===== config.mk =====
export PLATFORM = ihp-sg13g2
export DESIGN_NAME = exe_mem_stage
export DESIGN_NICKNAME = d
export VERILOG_FILES = /design/src/rtl/exe_mem_stage.sv
export SDC_FILE = /design/constraint.sdc
export NUM_CORES = 1
export LEC_CHECK = 0
export ABC_CLOCK_PERIOD_IN_PS = 3200
export BUFFER_PORTS_ARGS = -buffer_cell sg13g2_buf_2
export CORE_UTILIZATION = 55
export DETAILED_ROUTE_END_ITERATION = 16
export GPL_TIMING_DRIVEN = 0
export PLACE_DENSITY = 0.91
export SYNTH_ARGS = -nofsm -noshare
export SYNTH_HDL_FRONTEND = slang
export SYNTH_SLANG_ARGS = --single-unit

===== constraint.sdc =====
create_clock -name clk -period 3.2 [get_ports clk]
set_input_delay 0.64 -clock clk [delete_from_list [all_inputs] [get_ports clk]]
set_output_delay 0.64 -clock clk [all_outputs]
set_load 0.02 [all_outputs]

===== src/rtl/exe_mem_stage.sv =====
// EXE/MEM pipeline register with a req/ack data-memory port for lw/sw.
// Holds the pipeline (mem_busy) while an access is outstanding and flags misaligned or timed-out accesses.
module exe_mem_stage #(
  parameter int TIMEOUT_CYCLES = 255
) (
  input  logic        clk,
  input  logic        reset,
  input  logic        ena,
  input  logic        flush,
  input  logic [5:0]  exe_op,
  input  logic [31:0] exe_alu_result,
  input  logic [31:0] exe_mem_fetch_addr,
  input  logic [31:0] exe_GPR_rt_in,
  input  logic        exe_GPR_we,
  input  logic [4:0]  exe_GPR_waddr,
  input  logic [1:0]  exe_GPR_wdata_select,
  input  logic [31:0] exe_pc_in,
  output logic        dmem_req,
  output logic        dmem_we,
  output logic [31:0] dmem_addr,
  output logic [31:0] dmem_wdata,
  input  logic [31:0] dmem_rdata,
  input  logic        dmem_ack,
  output logic        mem_busy,
  output logic        mem_err,
  output logic        mem_GPR_we,
  output logic [4:0]  mem_GPR_waddr,
  output logic [31:0] mem_GPR_wdata,
  output logic [31:0] mem_pc_out
);

  localparam logic [5:0]  OP_LW        = 6'b100011;
  localparam logic [5:0]  OP_SW        = 6'b101011;
  localparam logic [15:0] TIMEOUT_LAST = 16'(TIMEOUT_CYCLES - 1);

  typedef enum logic {
    IDLE = 1'b0,
    REQ  = 1'b1
  } state_t;

  // Only the word address is kept; the byte offset is checked at capture and never used again.
  typedef struct packed {
    logic [5:0]  op;
    logic [31:0] alu_result;
    logic [29:0] addr_word;
    logic [31:0] rt;
    logic        we;
    logic [4:0]  waddr;
    logic [1:0]  wdata_select;
    logic [31:0] pc;
  } exe_mem_t;

  state_t      state_q, state_d;
  exe_mem_t    pipe_q, pipe_d;
  logic [31:0] load_q, load_d;
  logic [15:0] tcnt_q, tcnt_d;
  logic        err_q, err_d;

  logic is_mem_op;
  logic aligned;

  assign is_mem_op = (exe_op == OP_LW) || (exe_op == OP_SW);
  assign aligned   = (exe_mem_fetch_addr[1:0] == 2'b00);

  always_comb begin
    // NOTE: every signal gets a default before the case so no path leaves it unassigned (no latches).
    state_d = state_q;
    pipe_d  = pipe_q;
    load_d  = load_q;
    tcnt_d  = tcnt_q;
    err_d   = 1'b0;

    unique case (state_q)
      IDLE: begin
        if (ena) begin
          if (flush) begin
            pipe_d = '0;
          end else begin
            pipe_d.op           = exe_op;
            pipe_d.alu_result   = exe_alu_result;
            pipe_d.addr_word    = exe_mem_fetch_addr[31:2];
            pipe_d.rt           = exe_GPR_rt_in;
            pipe_d.we           = exe_GPR_we;
            pipe_d.waddr        = exe_GPR_waddr;
            pipe_d.wdata_select = exe_GPR_wdata_select;
            pipe_d.pc           = exe_pc_in;
            if (is_mem_op) begin
              if (aligned) begin
                state_d = REQ;
                tcnt_d  = '0;
              end else begin
                // A faulting access never reaches memory and must not write a GPR.
                pipe_d.we = 1'b0;
                err_d     = 1'b1;
              end
            end
          end
        end
      end

      REQ: begin
        // An ack on the final allowed cycle still counts as a normal completion.
        if (dmem_ack) begin
          if (pipe_q.op == OP_LW) begin
            load_d = dmem_rdata;
          end
          state_d = IDLE;
        end else if (tcnt_q == TIMEOUT_LAST) begin
          state_d   = IDLE;
          pipe_d.we = 1'b0;
          err_d     = 1'b1;
        end else begin
          tcnt_d = tcnt_q + 16'd1;
        end
      end

      default: state_d = IDLE;
    endcase
  end

  always_ff @(posedge clk) begin
    // NOTE: sequential state uses non-blocking assignments so every register samples pre-edge values.
    if (!reset) begin
      state_q <= IDLE;
      pipe_q  <= '0;
      load_q  <= '0;
      tcnt_q  <= '0;
      err_q   <= 1'b0;
    end else begin
      state_q <= state_d;
      pipe_q  <= pipe_d;
      load_q  <= load_d;
      tcnt_q  <= tcnt_d;
      err_q   <= err_d;
    end
  end

  assign dmem_req   = (state_q == REQ);
  assign mem_busy   = (state_q == REQ);
  assign dmem_we    = dmem_req && (pipe_q.op == OP_SW);
  assign dmem_addr  = {pipe_q.addr_word, 2'b00};
  assign dmem_wdata = pipe_q.rt;
  assign mem_err    = err_q;

  // Writeback is masked while busy so WB never sees a load result before it arrives.
  assign mem_GPR_we    = pipe_q.we & ~mem_busy;
  assign mem_GPR_waddr = pipe_q.waddr;
  assign mem_pc_out    = pipe_q.pc;

  always_comb begin
    mem_GPR_wdata = pipe_q.alu_result;
    unique case (pipe_q.wdata_select)
      2'b01:   mem_GPR_wdata = load_q;
      2'b10:   mem_GPR_wdata = pipe_q.pc + 32'd8;
      default: mem_GPR_wdata = pipe_q.alu_result;
    endcase
  end

endmodule


==> out/results.ini, run 1 <==
[route]
drt_iter0_drc=764
wl_um=53700
vias=11800
wl_per_cell_um=25.6
viasPerCell=5.61
ant_nets=0
drc_errors=0
first_pass_iters=5

[timing]
hold_slack_ns=0.299
finalSetupTns_ns=0
fin_ws_ns=0.457
relSlewSlack_pct=82.7
clock_skew_ns=0.00547
setup_viol=0
hold_viol_final=0
rsz0062_at_grt=false
layout_min_cycle_time_ns=2.74
fanout_violations=1
fmax_ghz=0.365
worst_slew_pin_slew_ns=0.435
finalMaxSlewViolations=0
fin_crit_sh_pct=85.7

[placed_design]
portBuffers=312
placedInstanceArea_sq_mm=0.0252
globalplace.congestion=0.599
hpwl_um=44200
dp_slack_ns=0.734
placedCellCount=2049

[finish]
antenna_cells=0
area_growth_pct=31.7
final_layout_size_suffix_gt1_share_pct=19.1
fin_nets=2280
post-route-util_pct=73.7
fin_area_sq_mm=0.0267
layout.cells.non_filler=2101

[worst_setup_path]
path_buf_inv=4
worstReg2RegStart=dmem_req
required_ns=2.56
cpPeakStageDelay_ns=0.35
ff2ff_setup_slack_ns=1.17
reg2reg_depth=10
end_kind=primary output
cp_cell_sequence=buf_8 -> nand4_1 -> buf_4 -> buf_1 -> nor4_2 -> a21oi_2 -> nor4_2 -> buf_2
cp_common_cell=nor4_2
path_delay_family=simple AND/OR/NAND/NOR gates
crit_slowest_cell=nor4_2
rr_endpoint=pipe_q[109]
path_class=reg2out
cp_max_fo=8
worstPathArrival_ns=2.10
critPathLaunchType=flop

[power]
comb_power_share_pct=8.5
irDropWorstVdd_uv=4150
switching_share_pct=17.9
power.internal_mw=4.99
p_clk_share_pct=36.8
total_power_mw=6.08
sequentialPowerShare_pct=54.7
p_leak_nw=756
powerDensity_mw_per_mm2=228
p_sw_mw=1.09

[clock_network]
cts-resized-gates=0
post-cts-setup-buffers=0
insertion_delay_ns=0.37
cts-buffers-inserted=49
cts_buffer_depth=3
cts_root_buf=buf_8
path_clk_slew_ns=0.03
cts_tree=built
cts_sinks=190
htreeDepth=5
holdBufCountCts=0

[global_routing]
globalRouteTotalUtil_pct=13.6
grt_pass1_vias=11600
grt_pass1_wl_um=81100
grt_max_degree=17
overflow=0
antenna_found_initial=0

[floorplanning]
pin_count=317
die_y_um=227
dieArea_sq_mm=0.0515
row_count=50
start_util_pct=55.9
nWellTaps=0
die_x_um=227
coreArea_sq_mm=0.0362

[worst_hold_path]
hold_path_class=reg2reg
hold_depth=2
min_to=dmem_addr[2]
worstHoldStart=dmem_addr[2]

[logic_synthesis]
synthCells=1452
synth_cell_types=37
yosysTopAreaCell=dfrbpq_1
ys_seq_area_share_pct=46.0
syn_area_sq_mm=0.0203
synth-main-ff-cell=dfrbpq_1
synth_top_area_share_pct=46.0
yosysWarnings=1
synth_seq_cells=190
synth_area_per_cell_sq_um=13.9
synth.area.top_cells=dfrbpq_1, a21oi_1, nor3_1

[outcome]
outcome=finished, violations left
violations=fanout limit

[flow_run]
maxCapViolCount=0

[cell families after synthesis]
logic type,count (synthesis),synth area share (%)
AO/OA/AOI/OAI,258,11.9
XOR/XNOR,14,1.00
AND/OR/NAND/NOR,570,24.9
buffers and inverters,389,13.5
multiplexers,29,2.61
flip-flops,190,46.0
other,2,0.0717
[registers in the layout (all words and copies together) (netlist names)]
register       cells
load_q            32
dmem_wdata        32
dmem_addr         30
dmem_req           1
mem_pc_out        32
mem_GPR_waddr      5
pipe_q            41
tcnt_q            16
mem_err            1
[worst min-delay path, cell delays in order, from the launching register on]
cell      delay, ns
dfrbpq_1       0.17
a21oi_1        0.06
nor2_1         0.03
[power groups by stage]
| stage | sequential, mW | clock [mW] | combinational [mW] |
|---|---|---|---|
| after CTS | 3.32 | 2.25 | 0.508 |
| final | 3.32 | 2.24 | 0.516 |
| after global routing | 3.33 | 2.36 | 0.568 |
| after floorplan | 3.34 | 0 | 0.281 |
| after detailed placement | 3.35 | 0 | 0.505 |
| after global placement | 3.35 | 0 | 0.468 |
[metal layers]
layer	part of all wire (%)	up-vias	track usage [%]	wire, um
Metal4	7.0	11	0.909	3790
Metal5	0.17	-	0	93
Metal1	-	5937	-	-
Metal3	42	573	20.5	22700
Metal2	51	5258	34.7	27200
[worst max path at each step]
| stage | endpoint | start | depth (start not counted) |
|---|---|---|---|
| 2_1_floorplan | mem_GPR_wdata[21] | mem_pc_out[4] | 6 |
| 3_3_place_gp | mem_GPR_wdata[21] | mem_pc_out[5] | 6 |
| 3_5_place_dp | pipe_q[109] | ena | 11 |
| 4_1_cts | mem_GPR_wdata[31] | mem_pc_out[5] | 7 |
| 5_1_grt | mem_GPR_wdata[31] | mem_pc_out[5] | 7 |
| 6_report | mem_GPR_wdata[31] | mem_pc_out[4] | 8 |
[area by class of cell]
cell class | instances | area [sq um]
plain buffers | 229 | 1870
clock buffers | 49 | 1500
clock inverters | 2 | 10.9
fillers | 1679 | 9520
inverters | 160 | 871
multi-input cells | 871 | 8190
flip-flops and latches | 190 | 9310
tie cells | 192 | 1390
repair buffers | 408 | 3530
[placed cells by master (no fill, tap or decap), drive strengths merged, types with 4 or more instances in the layout]
cell type	synthesis	routed
nand2b	44	44
inv	160	162
o21ai	33	33
a21oi	210	210
a21o	5	5
xor2	5	5
xnor2	9	9
nand3b	14	14
buf	229	686
and4	7	7
nor3	169	169
a221oi	8	8
nand3	14	14
nand2	64	64
or3	7	7
dfrbpq	190	190
nor4	18	18
tiehi	1	190
nor2	173	173
or4	4	4
mux2	29	29
nand4	21	21
and3	7	7
nor2b	11	11
and2	16	16
[Yosys cell counts, types with 14 or more instances]
master / count
nor4_1: 14
buf_1: 202
and2_1: 16
a21oi_1: 208
nand4_1: 21
o21ai_1: 33
nand3_1: 14
dfrbpq_1: 190
nand2b_1: 44
mux2_1: 28
nand2_1: 63
nor3_1: 166
nand3b_1: 14
inv_1: 160
nor2_1: 173
(Power assumes the default switching activity.)
==> run 2: changes to the inputs <==
Settings changed: CORE_MARGIN set to 20.
==> run 2 against run 1 <==
The flow still finishes with violations (fanout limit); total power increased by 0.15%; clock skew increased by 0.0017 ns; clock power about the same; sequential share of layout area unchanged; global-route usage decreased by 0.31 points; critical path type unchanged.
==> out/results.ini, run 2 (synthesized netlist as in run 1, its figures left out) <==
[outcome]
outcome=finished, violations left  ; unchanged
violations=fanout limit  ; unchanged

[clock_network]
path_clk_slew_ns=0.03  ; about the same
cts_buffer_depth=3  ; unchanged
htreeDepth=5  ; unchanged
cts_tree=built  ; unchanged
cts-buffers-inserted=49  ; unchanged
cts-resized-gates=0  ; unchanged
insertion_delay_ns=0.37  ; about the same
holdBufCountCts=0  ; unchanged
post-cts-setup-buffers=0  ; unchanged
cts_root_buf=buf_8  ; unchanged
cts_sinks=190  ; unchanged

[worst_setup_path]
worstPathArrival_ns=2.05  ; was 2.10 ns
path_class=reg2out  ; unchanged
required_ns=2.56  ; about the same
cp_max_fo=8  ; unchanged
crit_path_start=pipe_q[33]  ; was mem_pc_out[4]
end_kind=primary output  ; unchanged
reg2reg_depth=10  ; unchanged
cp_common_cell=buf_1  ; was nor4_2
crit_slowest_cell=buf_1  ; was nor4_2
cpPeakStageDelay_ns=0.24  ; was 0.35 ns
cp_cell_sequence=buf_1 -> buf_1 -> buf_1 -> buf_1 -> buf_1 -> buf_1 -> o21ai_1 -> a21oi_1 -> buf_2  ; was buf_8 -> nand4_1 -> buf_4 -> buf_1 -> nor4_2 -> a21oi_2 -> nor4_2 -> buf_2
ff2ff_setup_slack_ns=1.19  ; was 1.17 ns
critPathLaunchType=flop  ; unchanged
rr_endpoint=pipe_q[135]  ; was pipe_q[109]
worstReg2RegStart=dmem_req  ; unchanged

[route]
drt_iter0_drc=901  ; was 764
ant_nets=0  ; unchanged
wl_um=55500  ; was 53,700 um
first_pass_iters=5  ; unchanged
wl_per_cell_um=26.4  ; was 25.6 um
vias=11800  ; about the same
viasPerCell=5.61  ; about the same
drc_errors=0  ; unchanged

[power]
irDropWorstVdd_uv=4280  ; was 4150 uV
total_power_mw=6.09  ; was 6.08 mW
powerDensity_mw_per_mm2=228  ; about the same
p_leak_nw=749  ; was 756 nW

[finish]
regMostFlops=pipe_q  ; unchanged
final_common_cell=buf_2  ; unchanged
antenna_cells=0  ; unchanged
area_growth_pct=31.7  ; unchanged
n_fill_cell=1726  ; was 1,679
fin_area_sq_mm=0.0267  ; unchanged
ff_latch_area_sq_mm=0.00931  ; unchanged
final_layout_size_suffix_gt1_share_pct=19.1  ; unchanged
multi_input_area_sq_mm=0.00819  ; unchanged
mostFrequentLayoutCells=buf_2, buf_1, a21oi_1, dfrbpq_1, tiehi  ; unchanged
fin_nets=2280  ; unchanged
largest_reg_flops=41  ; unchanged

[global_routing]
globalRouteTotalUtil_pct=13.3  ; was 13.6%
overflow=0  ; unchanged
grt_pass1_vias=11600  ; about the same
antenna_found_initial=0  ; unchanged
grt_max_degree=17  ; unchanged
grt_pass1_wl_um=83100  ; was 81,100 um

[floorplanning]
row_count=50  ; unchanged
die_y_um=232  ; was 227 um
die_x_um=232  ; was 227 um
nWellTaps=0  ; unchanged
pin_count=317  ; unchanged
start_util_pct=55.9  ; unchanged
dieArea_sq_mm=0.0538  ; was 0.0515 sq mm
coreArea_sq_mm=0.0362  ; unchanged

[worst_hold_path]
worstHoldStart=dmem_wdata[22]  ; was dmem_addr[2]
hold_depth=2  ; unchanged
hold_path_class=reg2reg  ; unchanged
min_to=dmem_wdata[22]  ; was dmem_addr[2]

[timing]
finalMaxSlewViolations=0  ; unchanged
hold_viol_final=0  ; unchanged
fmax_ghz=0.372  ; was 0.365 GHz
fanout_violations=1  ; unchanged
worst_slew_pin_slew_ns=0.543  ; was 0.435 ns
clock_skew_ns=0.00721  ; was 0.00547 ns
fin_crit_sh_pct=84.1  ; was 85.7%
layout_min_cycle_time_ns=2.69  ; was 2.74 ns
finalSetupTns_ns=0  ; unchanged
setup_viol=0  ; unchanged
relSlewSlack_pct=78.3  ; was 82.7%
rsz0062_at_grt=false  ; unchanged

[placed_design]
placedInstanceArea_sq_mm=0.0252  ; about the same
portBuffers=312  ; unchanged
hpwl_um=45000  ; was 44,200 um
globalplace.congestion=0.603  ; was 0.599

[flow_run]
maxCapViolCount=0  ; unchanged

-- run 2: per-layer routing --
metal	routed length, um	share of wire, %	track usage [%]
Metal5	47	0.085	0
Metal4	4160	7.5	1.62
Metal3	23000	42	19.5
Metal2	28200	51	34.0
-- run 2: critical path: cells and delay by family (launching register included) --
family                 cells  cell delay, ns
DFF                        1            0.20
buffers and inverters      7            1.21
AOI/OAI and AO/OA          2            0.25
-- run 2: metrics by stage --
stage | hold WS (ns) | std cells | setup slack, ns | utilization (%)
after detailed placement | 0.294 | 2050 | 0.785 | 69.5
after CTS | 0.301 | 2101 | 0.497 | 73.7
after floorplan | 0.281 | 1642 | 1.32 | -
after global routing | 0.312 | 2101 | 0.361 | 73.7
after global placement | 0.290 | 1954 | 1.02 | 67.6
final | 0.301 | 2101 | 0.510 | 73.7
-- run 2: layout make-up --
type	count	area share (%)
clock buffers	49	5.64
clock inverters	2	0.0408
plain buffers	229	6.99
flip-flops and latches	190	34.9
inverters	160	3.27
tie cells	192	5.22
repair buffers	408	13.2
multi-input cells	871	30.7
-- run 2: where the power goes --
| part | internal (mW) | switching (mW) | total (mW) |
|---|---|---|---|
| logic | 0.209 | 0.309 | 0.518 |
| clock network | 1.49 | 0.759 | 2.24 |
| registers | 3.29 | 0.0303 | 3.32 |
| total | 4.99 | 1.10 | 6.09 |
-- run 2: how the worst max path moves through the flow --
stage,endpoint,slack [ns]
after floorplan,mem_GPR_wdata[21],1.32
after global placement,mem_GPR_wdata[21],1.02
after detailed placement,pipe_q[135],0.78
after CTS,mem_GPR_wdata[28],0.50
after global routing,mem_GPR_wdata[8],0.36
final,mem_GPR_wdata[12],0.51
==> run 3: changes to the inputs <==
Settings changed: ABC_CLOCK_PERIOD_IN_PS 3200 to 2200, CORE_UTILIZATION 55 to 49, PLACE_DENSITY 0.91 to 0.86.
Clock period 3.2 ns to 2.2 ns, I/O delays scaled along.
==> run 3 against run 2 <==
The run still ends with fanout limit unresolved; sequential share of layout area decreased by 0.47 points; highest routed layer unchanged; first-iteration DRC count decreased by 13%; combinational power increased by 49%; count of clock-buffer cells in the layout unchanged; sequential cell count unchanged; clock power increased by 45%; sequential power increased by 46%; cell count increased by 1.2%; via count increased by 0.84%; global-route usage decreased by 1.0 points.
==> out/results.ini, run 3 (synthesized netlist as in run 1, its figures left out) <==
[finish]
n_fill_cell=2046  ; was 1,726
post-route-util_pct=66.6  ; was 73.7%
antenna_cells=0  ; unchanged
area_growth_pct=33.8  ; was 31.7%
final_common_cell=buf_2  ; unchanged
fin_area_sq_mm=0.0271  ; was 0.0267 sq mm
regMostFlops=pipe_q  ; unchanged
fin_nets=2305  ; was 2,280
layout.cells.non_filler=2126  ; was 2,101
largest_reg_flops=41  ; unchanged
final_layout_size_suffix_gt1_share_pct=21.0  ; was 19.1%
mostFrequentLayoutCells=buf_2, buf_1, a21oi_1, tiehi, dfrbpq_1  ; was buf_2, buf_1, a21oi_1, dfrbpq_1, tiehi

[timing]
fanout_violations=1  ; unchanged
fin_crit_sh_pct=98.2
relSlewSlack_pct=81.8  ; was 78.3%
layout_min_cycle_time_ns=2.16
finalMaxSlewViolations=0  ; unchanged
clock_skew_ns=0.00393  ; was 0.00721 ns
setup_viol=0  ; unchanged
rsz0062_at_grt=true  ; was false
worst_slew_pin_slew_ns=0.457  ; was 0.543 ns
hold_viol_final=0  ; unchanged
fmax_ghz=0.463

[placed_design]
hpwl_um=46000  ; was 45,000 um
globalplace.congestion=0.589  ; was 0.603
placedCellCount=2050  ; unchanged
placedInstanceArea_sq_mm=0.0252  ; unchanged
portBuffers=312  ; unchanged

[clock_network]
insertion_delay_ns=0.37  ; about the same
cts_tree=built  ; unchanged
cts_root_buf=buf_8  ; unchanged
cts_sinks=190  ; unchanged
cts-buffers-inserted=49  ; unchanged
path_clk_slew_ns=0.03  ; about the same
htreeDepth=5  ; unchanged
cts_buffer_depth=3  ; unchanged

[outcome]
outcome=finished, violations left  ; unchanged
violations=fanout limit  ; unchanged

[floorplanning]
pin_count=317  ; unchanged
row_count=53  ; was 50
nWellTaps=0  ; unchanged
die_y_um=243  ; was 232 um
dieArea_sq_mm=0.0592  ; was 0.0538 sq mm
die_x_um=243  ; was 232 um
coreArea_sq_mm=0.0407  ; was 0.0362 sq mm
start_util_pct=49.8  ; was 55.9%

[worst_setup_path]
ff2ff_setup_slack_ns=0.23  ; was 1.19 ns
path_class=reg2out  ; unchanged
cp_max_fo=8  ; unchanged
required_ns=1.76  ; was 2.56 ns
end_kind=primary output  ; unchanged
worstReg2RegStart=dmem_req  ; unchanged
rr_endpoint=pipe_q[113]  ; was pipe_q[135]
worstPathArrival_ns=1.72  ; was 2.05 ns
reg2reg_depth=10  ; unchanged
critPathLaunchType=flop  ; unchanged

[global_routing]
grt_pass1_wl_um=82900  ; was 83,100 um
globalRouteTotalUtil_pct=12.3  ; was 13.3%
grt_max_degree=17  ; unchanged
antenna_found_initial=0  ; unchanged
overflow=0  ; unchanged
grt_pass1_vias=11700  ; was 11,600

[route]
first_pass_iters=5  ; unchanged
viasPerCell=5.59  ; was 5.61
vias=11900  ; was 11,800
ant_nets=0  ; unchanged
wl_um=56800  ; was 55,500 um
drc_errors=0  ; unchanged
drt_iter0_drc=782  ; was 901
wl_per_cell_um=26.7  ; was 26.4 um

[power]
powerDensity_mw_per_mm2=327  ; was 228 mW/mm^2
p_leak_nw=1010  ; was 749 nW
total_power_mw=8.85  ; was 6.09 mW
irDropWorstVdd_uv=9060  ; was 4280 uV

[worst_hold_path]
worstHoldStart=dmem_rdata[30]  ; was dmem_wdata[22]
hold_depth=3  ; was 2
min_to=load_q[30]  ; was dmem_wdata[22]
hold_path_class=in2reg  ; was reg2reg

[flow_run]
maxCapViolCount=0  ; unchanged

[run 3: cell types whose count changed in the layout (fill, tap and decap cells not counted), moves of 2 or more]
cell and delta:
nor4_1 -4, nor4_2 +4, buf_4 +8, buf_2 +15, dfrbpq_1 -12, buf_1 -2, dfrbpq_2 +12, buf_8 +3
[run 3: area by class of cell]
cell class / instances / area (sq um) / share of cell area [%]
Multi-Input combinational cell: 871 / 8250 / 30.4
Timing Repair Buffer: 439 / 3940 / 14.6
Clock inverter: 2 / 10.9 / 0.0402
Inverter: 160 / 871 / 3.21
Buffer: 223 / 1800 / 6.65
Sequential cell: 190 / 9330 / 34.4
Clock buffer: 49 / 1500 / 5.55
Tie cell: 192 / 1390 / 5.14
[run 3: per-stage QoR]
step	hold slack [ns]	TNS, ns	setup WS (ns)
2_1_floorplan	0.281	0	0.521
3_3_place_gp	0.290	0	0.212
3_5_place_dp	0.295	-2.64	-0.101
4_1_cts	0.193	-0.00803	-0.00803
5_1_grt	0.207	-0.516	-0.0963
6_report	0.240	0	0.0402
[run 3: how the worst max path moves through the flow]
stage	from	end	slack [ns]	depth (start not counted)
finish	pipe_q[32]	mem_GPR_wdata[17]	0.04	9
floorplan	mem_pc_out[4]	mem_GPR_wdata[21]	0.52	6
detailed placement	ena	pipe_q[109]	-0.10	11
global placement	mem_pc_out[5]	mem_GPR_wdata[21]	0.21	6
global route	pipe_q[33]	mem_GPR_wdata[12]	-0.1	9
CTS	mem_pc_out[3]	mem_GPR_wdata[31]	-0.008	10
[run 3: routing by layer]
layer | vias up | global-route usage [%] | wire length (um)
Metal1 | 5975 | - | -
Metal2 | 5360 | 31.2 | 29200
Metal3 | 541 | 18.0 | 23300
Metal4 | 4 | 1.53 | 4330
Metal5 | - | 0 | 11
[run 3: critical path: stages (launching register included)]
cell,delay (ns)
dfrbpq_1,0.17
buf_2,0.12
nor2b_1,0.14
buf_4,0.14
buf_2,0.13
buf_1,0.14
buf_2,0.16
nand3_1,0.13
nand3_1,0.09
buf_2,0.12
[run 3: timing repair]
item / 4_1_cts / 5_1_grt
endpoints found under the setup margin: 28 / 81
pin swaps: 9 / 19
resized for setup: 32 / 32
hold buffers: 0 / 0
setup buffers: 8 / 23
[run 3: where the power goes]
group / total (mW) / switching, mW / internal [mW]
sequential: 4.84 / 0.0448 / 4.79
clock: 3.25 / 1.09 / 2.16
combinational: 0.770 / 0.457 / 0.312
